--- src/rtl/wavegen_pkg.sv ---
// Shared types and constants for the waveform segment sequencer.
// Holds the FSM state encoding, generator waveform selects and the segment table entry layout.
package wavegen_pkg;

  localparam int NUM_SEG_DEF = 8;
  localparam int CW          = 32;

  typedef enum logic [1:0] {
    ST_IDLE  = 2'd0,
    ST_PLAY  = 2'd1,
    ST_PAUSE = 2'd2
  } state_t;

  typedef enum logic [1:0] {
    WAVE_NCO   = 2'b00,
    WAVE_CHIRP = 2'b01,
    WAVE_SAW   = 2'b10,
    WAVE_PULSE = 2'b11
  } wave_t;

  // 98-bit table entry: select, frequency word, duty word, duration
  typedef struct packed {
    wave_t         sel;
    logic [CW-1:0] freq;
    logic [CW-1:0] duty;
    logic [CW-1:0] len;
  } seg_entry_t;

  // A zero duration still plays the segment for one cycle
  function automatic logic [CW-1:0] eff_len(input logic [CW-1:0] len);
    return (len == '0) ? CW'(1) : len;
  endfunction

endpackage

--- src/rtl/wave_sequencer_if.sv ---
// Configuration, control and generator-facing signals of the wave sequencer.
// The master side programs and controls the sequencer; the slave side is the sequencer itself.
interface wave_sequencer_if #(
  parameter int SW = 3
) ();
  import wavegen_pkg::*;

  logic          cfg_we;
  logic [SW-1:0] cfg_addr;
  logic [1:0]    cfg_sel;
  logic [CW-1:0] cfg_freq;
  logic [CW-1:0] cfg_duty;
  logic [CW-1:0] cfg_len;
  logic [SW-1:0] last_seg;
  logic          loop_en;
  logic          start;
  logic          stop;
  logic          pause;

  logic [1:0]    wave_sel;
  logic [CW-1:0] freq_ctrl;
  logic [CW-1:0] pulse_duty_cycle;
  logic          busy;
  logic [SW-1:0] seg_idx;
  logic          seg_done;
  logic          seq_done;

  modport master (
    output cfg_we, cfg_addr, cfg_sel, cfg_freq, cfg_duty, cfg_len,
    output last_seg, loop_en, start, stop, pause,
    input  wave_sel, freq_ctrl, pulse_duty_cycle, busy, seg_idx, seg_done, seq_done
  );

  modport slave (
    input  cfg_we, cfg_addr, cfg_sel, cfg_freq, cfg_duty, cfg_len,
    input  last_seg, loop_en, start, stop, pause,
    output wave_sel, freq_ctrl, pulse_duty_cycle, busy, seg_idx, seg_done, seq_done
  );

endinterface

--- src/rtl/seg_table.sv ---
// Segment parameter register file: one write port, two combinational read ports.
// Entries clear on reset so an unprogrammed segment drives all-zero controls.
module seg_table
  import wavegen_pkg::*;
#(
  parameter int NUM_SEG = NUM_SEG_DEF,
  parameter int SW      = $clog2(NUM_SEG)
) (
  input  logic          clk,
  input  logic          rst,
  input  logic          we,
  input  logic [SW-1:0] waddr,
  input  seg_entry_t    wdata,
  input  logic [SW-1:0] raddr_a,
  output seg_entry_t    rdata_a,
  input  logic [SW-1:0] raddr_b,
  output seg_entry_t    rdata_b
);

  seg_entry_t mem_reg [NUM_SEG];

  always_ff @(posedge clk or posedge rst) begin
    if (rst) begin
      for (int i = 0; i < NUM_SEG; i++) begin
        mem_reg[i] <= '0;
      end
    end else if (we) begin
      mem_reg[waddr] <= wdata;
    end
  end

  assign rdata_a = mem_reg[raddr_a];
  assign rdata_b = mem_reg[raddr_b];

endmodule

--- src/rtl/wave_sequencer.sv ---
// Plays a programmable list of waveform segments, driving registered select/frequency/duty
// words to a waveform generator with no gap cycles between segments.
module wave_sequencer
  import wavegen_pkg::*;
#(
  parameter int NUM_SEG = NUM_SEG_DEF,
  parameter int SW      = $clog2(NUM_SEG)
) (
  input logic            clk,
  input logic            rst,
  wave_sequencer_if.slave bus
);

  state_t        state_reg, state_next;
  logic [SW-1:0] seg_idx_reg, seg_idx_next;
  logic [CW-1:0] remaining_reg, remaining_next;
  wave_t         wave_sel_reg, wave_sel_next;
  logic [CW-1:0] freq_reg, freq_next;
  logic [CW-1:0] duty_reg, duty_next;
  logic          seg_done_reg, seg_done_next;
  logic          seq_done_reg, seq_done_next;

  seg_entry_t    wr_entry;
  seg_entry_t    head_entry;
  seg_entry_t    succ_entry;
  seg_entry_t    load_entry;
  logic          load;
  logic          clear;

  assign wr_entry = '{sel: wave_t'(bus.cfg_sel), freq: bus.cfg_freq,
                      duty: bus.cfg_duty, len: bus.cfg_len};

  // Port a always serves restarts from entry 0, port b the successor of the playing segment
  seg_table #(
    .NUM_SEG (NUM_SEG),
    .SW      (SW)
  ) u_seg_table (
    .clk     (clk),
    .rst     (rst),
    .we      (bus.cfg_we),
    .waddr   (bus.cfg_addr),
    .wdata   (wr_entry),
    .raddr_a ('0),
    .rdata_a (head_entry),
    .raddr_b (seg_idx_reg + SW'(1)),
    .rdata_b (succ_entry)
  );

  always_comb begin
    state_next     = state_reg;
    seg_idx_next   = seg_idx_reg;
    remaining_next = remaining_reg;
    wave_sel_next  = wave_sel_reg;
    freq_next      = freq_reg;
    duty_next      = duty_reg;
    seq_done_next  = 1'b0;
    load           = 1'b0;
    clear          = 1'b0;
    load_entry     = head_entry;

    unique case (state_reg)
      ST_IDLE: begin
        if (bus.start && !bus.stop) begin
          load         = 1'b1;
          seg_idx_next = '0;
          state_next   = ST_PLAY;
        end
      end
      ST_PLAY, ST_PAUSE: begin
        if (bus.stop) begin
          clear = 1'b1;
        end else if (bus.pause) begin
          state_next = ST_PAUSE;
        end else begin
          state_next = ST_PLAY;
          if (remaining_reg > CW'(1)) begin
            remaining_next = remaining_reg - CW'(1);
          end else if (seg_idx_reg < bus.last_seg) begin
            load         = 1'b1;
            load_entry   = succ_entry;
            seg_idx_next = seg_idx_reg + SW'(1);
          end else if (bus.loop_en) begin
            load         = 1'b1;
            seg_idx_next = '0;
          end else begin
            clear         = 1'b1;
            seq_done_next = 1'b1;
          end
        end
      end
      default: begin
        clear = 1'b1;
      end
    endcase

    if (load) begin
      wave_sel_next  = load_entry.sel;
      freq_next      = load_entry.freq;
      duty_next      = load_entry.duty;
      remaining_next = eff_len(load_entry.len);
    end

    if (clear) begin
      state_next     = ST_IDLE;
      seg_idx_next   = '0;
      remaining_next = '0;
      wave_sel_next  = WAVE_NCO;
      freq_next      = '0;
      duty_next      = '0;
    end

    // Registered so it lines up with the cycle whose remaining count is 1
    seg_done_next = (state_next == ST_PLAY) && (remaining_next == CW'(1));
  end

  always_ff @(posedge clk or posedge rst) begin
    if (rst) begin
      state_reg     <= ST_IDLE;
      seg_idx_reg   <= '0;
      remaining_reg <= '0;
      wave_sel_reg  <= WAVE_NCO;
      freq_reg      <= '0;
      duty_reg      <= '0;
      seg_done_reg  <= 1'b0;
      seq_done_reg  <= 1'b0;
    end else begin
      state_reg     <= state_next;
      seg_idx_reg   <= seg_idx_next;
      remaining_reg <= remaining_next;
      wave_sel_reg  <= wave_sel_next;
      freq_reg      <= freq_next;
      duty_reg      <= duty_next;
      seg_done_reg  <= seg_done_next;
      seq_done_reg  <= seq_done_next;
    end
  end

  assign bus.wave_sel         = wave_sel_reg;
  assign bus.freq_ctrl        = freq_reg;
  assign bus.pulse_duty_cycle = duty_reg;
  assign bus.busy             = (state_reg != ST_IDLE);
  assign bus.seg_idx          = seg_idx_reg;
  assign bus.seg_done         = seg_done_reg;
  assign bus.seq_done         = seq_done_reg;

endmodule

--- src/flat_wrapper.sv ---
// flat-port wrapper written by rule: the top's interface ports become plain ports
module wave_sequencer_flat import wavegen_pkg::*;
#(
  parameter int NUM_SEG = NUM_SEG_DEF,
  parameter int SW      = $clog2(NUM_SEG)
)
  (clk, rst, bus_cfg_we, bus_cfg_addr, bus_cfg_sel, bus_cfg_freq, bus_cfg_duty, bus_cfg_len, bus_last_seg, bus_loop_en, bus_start, bus_stop, bus_pause, bus_wave_sel, bus_freq_ctrl, bus_pulse_duty_cycle, bus_busy, bus_seg_idx, bus_seg_done, bus_seq_done);
  wave_sequencer_if #(.SW(SW)) bus_i ();
  input logic clk;
  input logic rst;
  input wire logic [$bits(bus_i.cfg_we)-1:0] bus_cfg_we;
  input wire logic [$bits(bus_i.cfg_addr)-1:0] bus_cfg_addr;
  input wire logic [$bits(bus_i.cfg_sel)-1:0] bus_cfg_sel;
  input wire logic [$bits(bus_i.cfg_freq)-1:0] bus_cfg_freq;
  input wire logic [$bits(bus_i.cfg_duty)-1:0] bus_cfg_duty;
  input wire logic [$bits(bus_i.cfg_len)-1:0] bus_cfg_len;
  input wire logic [$bits(bus_i.last_seg)-1:0] bus_last_seg;
  input wire logic [$bits(bus_i.loop_en)-1:0] bus_loop_en;
  input wire logic [$bits(bus_i.start)-1:0] bus_start;
  input wire logic [$bits(bus_i.stop)-1:0] bus_stop;
  input wire logic [$bits(bus_i.pause)-1:0] bus_pause;
  output wire logic [$bits(bus_i.wave_sel)-1:0] bus_wave_sel;
  output wire logic [$bits(bus_i.freq_ctrl)-1:0] bus_freq_ctrl;
  output wire logic [$bits(bus_i.pulse_duty_cycle)-1:0] bus_pulse_duty_cycle;
  output wire logic [$bits(bus_i.busy)-1:0] bus_busy;
  output wire logic [$bits(bus_i.seg_idx)-1:0] bus_seg_idx;
  output wire logic [$bits(bus_i.seg_done)-1:0] bus_seg_done;
  output wire logic [$bits(bus_i.seq_done)-1:0] bus_seq_done;
  assign bus_i.cfg_we = bus_cfg_we;
  assign bus_i.cfg_addr = bus_cfg_addr;
  assign bus_i.cfg_sel = bus_cfg_sel;
  assign bus_i.cfg_freq = bus_cfg_freq;
  assign bus_i.cfg_duty = bus_cfg_duty;
  assign bus_i.cfg_len = bus_cfg_len;
  assign bus_i.last_seg = bus_last_seg;
  assign bus_i.loop_en = bus_loop_en;
  assign bus_i.start = bus_start;
  assign bus_i.stop = bus_stop;
  assign bus_i.pause = bus_pause;
  assign bus_wave_sel = bus_i.wave_sel;
  assign bus_freq_ctrl = bus_i.freq_ctrl;
  assign bus_pulse_duty_cycle = bus_i.pulse_duty_cycle;
  assign bus_busy = bus_i.busy;
  assign bus_seg_idx = bus_i.seg_idx;
  assign bus_seg_done = bus_i.seg_done;
  assign bus_seq_done = bus_i.seq_done;
  wave_sequencer #(.NUM_SEG(NUM_SEG), .SW(SW)) u_core (.clk(clk), .rst(rst), .bus(bus_i));
endmodule
--- config.mk ---
export PLATFORM = ihp-sg13g2
export DESIGN_NAME = wave_sequencer_flat
export DESIGN_NICKNAME = d
export VERILOG_FILES = /design/src/rtl/wavegen_pkg.sv /design/src/rtl/wave_sequencer_if.sv /design/src/rtl/seg_table.sv /design/src/rtl/wave_sequencer.sv /design/src/flat_wrapper.sv
export SDC_FILE = /design/constraint.sdc
export NUM_CORES = 2
export LEC_CHECK = 0
export BUFFER_PORTS_ARGS = -buffer_cell sg13g2_buf_2
export CORE_MARGIN = 20
export CORE_UTILIZATION = 35
export DETAILED_ROUTE_END_ITERATION = 7
export SLEW_MARGIN = 5
export SYNTH_ARGS = -nofsm -noshare
export SYNTH_HDL_FRONTEND = slang
export SYNTH_SLANG_ARGS = --single-unit
--- constraint.sdc ---
create_clock -name clk -period 22.4 [get_ports clk]
set_clock_uncertainty 0.05 [all_clocks]
set_input_delay 4.48 -clock clk [delete_from_list [all_inputs] [get_ports clk]]
set_output_delay 4.48 -clock clk [all_outputs]
set_load 0.01 [all_outputs]
==> qor.csv <==
metric,value,unit
outcome,"finished, violations left",
violations,max-fanout violations,
wl_per_cell,44.29,µm
cellPowerDensity,53.34,mW/mm²
clockBufferDepth,3,
place_congestion,0.4937,
min_period,7.154,ns
grt_first_pass_wirelength,228.1,mm
dr.pass1.iters,5,
layout_common_cells,"mux2_1, dfrbpq_1, buf_1, buf_2, nand2_1",
synth-seq-cells,889,
cts_tree,built,
via_per_inst,7.259,
crit_chain,"buf_2, inv_1, and3_1, nand3_1, nor3_2, buf_1, buf_1, buf_1, buf_1, buf_1, buf_1, mux2_1, nand2_1, nand2_1",
insertion_delay,0.37,ns
nWellTaps,0,
synth_cell_type_count,39,
largest_register_ffs,784,
grt_pass1_vias,28470,
dp_hpwl,114.8,mm
grt_util_all_layers,7.564,%
tightest_slew,0.7336,ns
fp.dieW,509.5,µm
numCtsBuffers,129,
crit_path_end_kind,flop,
instances_no_fill,3484,
rows,123,
cts_root_buf,buf_16,
worstSetupStartpointType,input pin,
post_cts.repair.setup_buffers,0,
core_area,0.2180,mm²
peakVddDrop,1.213,mV
via_count,25290,
finalCritPeriodShare,31.94,%
ys.flop_type,dfrbpq_1,
leakage,8977,nW
crit_top_cell,buf_1,
ant_nets,0,
totalWireLength,154.3,mm
antenna_found_initial,1,
path_delay_family,buffers and inverters,
port_buffers,182,
tns,0,ns
relSlewSlack,70.74,%
postSynthAreaPerCell,24.96,µm²
maxSlewViolCount,0,
setup_violations,0,
synth_fp_nets,3201,
crit_type,in2reg,
layout-drive-gt1-share,9.443,%
hold_buffers,0,
hold_path.class,reg2reg,
crit_buf_inv,8,
clk_pin_slew,0.03,ns
h-tree-depth,4,
nNetsFinal,3595,
synth_cells,3090,
cp_slowest_cell,buf_1,
ys_seq_area_share,56.46,%
finalHoldViolCount,0,
io_pins,183,
ys_warn_count,1,
grt_max_degree,17,
grt.overflow.total,0,
max_freq,139.8,MHz
cts_resized,0,
syn_to_final_growth,9.975,%
syn_area,0.07714,mm²
drc,0,
dp.cells,3353,
slowest_delay,0.34,ns
path_max_fanout,8,
start_util,35.38,%
die_y,509.5,µm
clkSinkCount,889,
required,22.59,ns
rsz0062_at_grt,false,
mostFrequentLayoutCell,mux2_1,
drv_fanout,1,
antenna_cells,0,
arrival,7.35,ns
drtIter0Drc,1142,
die_area,0.2596,mm²
maxCapViolations,0,
## cells in the mapped netlist (19+ instances only)
master    instances  area share [%]
mux2_1         1015              24
dfrbpq_1        889              56
buf_1           267             2.5
nand2_1         177             1.7
mux4_1          150             7.4
nand3_1          94             1.1
buf_2            52            0.61
o21ai_1          44            0.52
nor2_1           41            0.39
inv_1            38            0.27
a21oi_1          34            0.40
a22oi_1          29            0.41
a221oi_1         25            0.47
a21o_1           20            0.33
and2_1           19            0.22
nor3_1           19            0.22
nor4_1           19            0.27
## cells by family (layout without fill, tap and decap cells)
family,Yosys count,count (layout),synth area share [%]
muxes,1165,1165,31.28
DFF,889,889,56.46
xor gates and xnor gates,21,21,0.3952
AOI/OAI and AO/OA,154,154,2.163
buffers and inverters,385,779,4.111
and+or+nand+nor,476,476,5.591
## tightest hold or removal path, delay by kind of cell (launching register included)
kind / cells / cell delay (ns)
AND/OR/NAND/NOR: 2 / 0.09
flip-flops: 1 / 0.17
## final timing paths
check / startpoint / endpoint / slack [ns] / depth (start not counted)
hold reg to reg: u_core.bus.pulse_duty_cycle[8] / u_core.bus.pulse_duty_cycle[8] / 0.24 / 2
hold / removal: u_core.bus.pulse_duty_cycle[8] / u_core.bus.pulse_duty_cycle[8] / 0.24 / 2
setup reg to reg: u_core.remaining_reg[9] / u_core.bus.freq_ctrl[15] / 18.93 / 13
min in group asynchronous: rst / u_core.u_seg_table.mem_reg[183] / 4.38 / 2
max in group asynchronous: rst / u_core.u_seg_table.mem_reg[783] / 15.78 / 11
setup / recovery: bus_pause / u_core.bus.freq_ctrl[15] / 15.25 / 14
## metal layers
metal	vias to the layer above	global-route usage, %	part of all wire, %	routed length, µm
Metal5	-	0	0.040	61
Metal3	228	13.62	49	76060
Metal2	12230	16.88	50	76720
Metal4	10	0	0.94	1446
Metal1	12820	-	-	-
## where the power goes
part	switching (W)	internal (W)	total [W]
Combinational	0.000188	0.000293	0.000481
Sequential	0.000141	0.00259	0.00273
Clock	0.000468	0.000842	0.00132
Total	0.000796	0.00372	0.00452
## stage by stage
stage / worst slack, ns / total power [W] / utilization [%] / hold WS, ns / instance area (µm²)
floorplan: 2.773 / 0.003207 / - / 0.2461 / 77140
global placement: 14.98 / 0.003216 / 36.20 / 0.2323 / 78930
detailed placement: 14.91 / 0.003222 / 36.20 / 0.2328 / 78930
CTS: 15.39 / 0.004529 / 38.91 / 0.2410 / 84840
global route: 15.12 / 0.004652 / 38.91 / 0.2542 / 84840
finish: 15.25 / 0.004525 / 38.91 / 0.2408 / 84840
## final cells by class
class | count | area, µm²
Timing Repair Buffer | 609 | 4750
Sequential cell | 889 | 43550
Inverter | 39 | 214.1
Multi-Input combinational cell | 1816 | 30420
Clock buffer | 130 | 5897
Fill cell | 12610 | 133200
Clock inverter | 1 | 5.443
(Power assumes the default switching activity.)
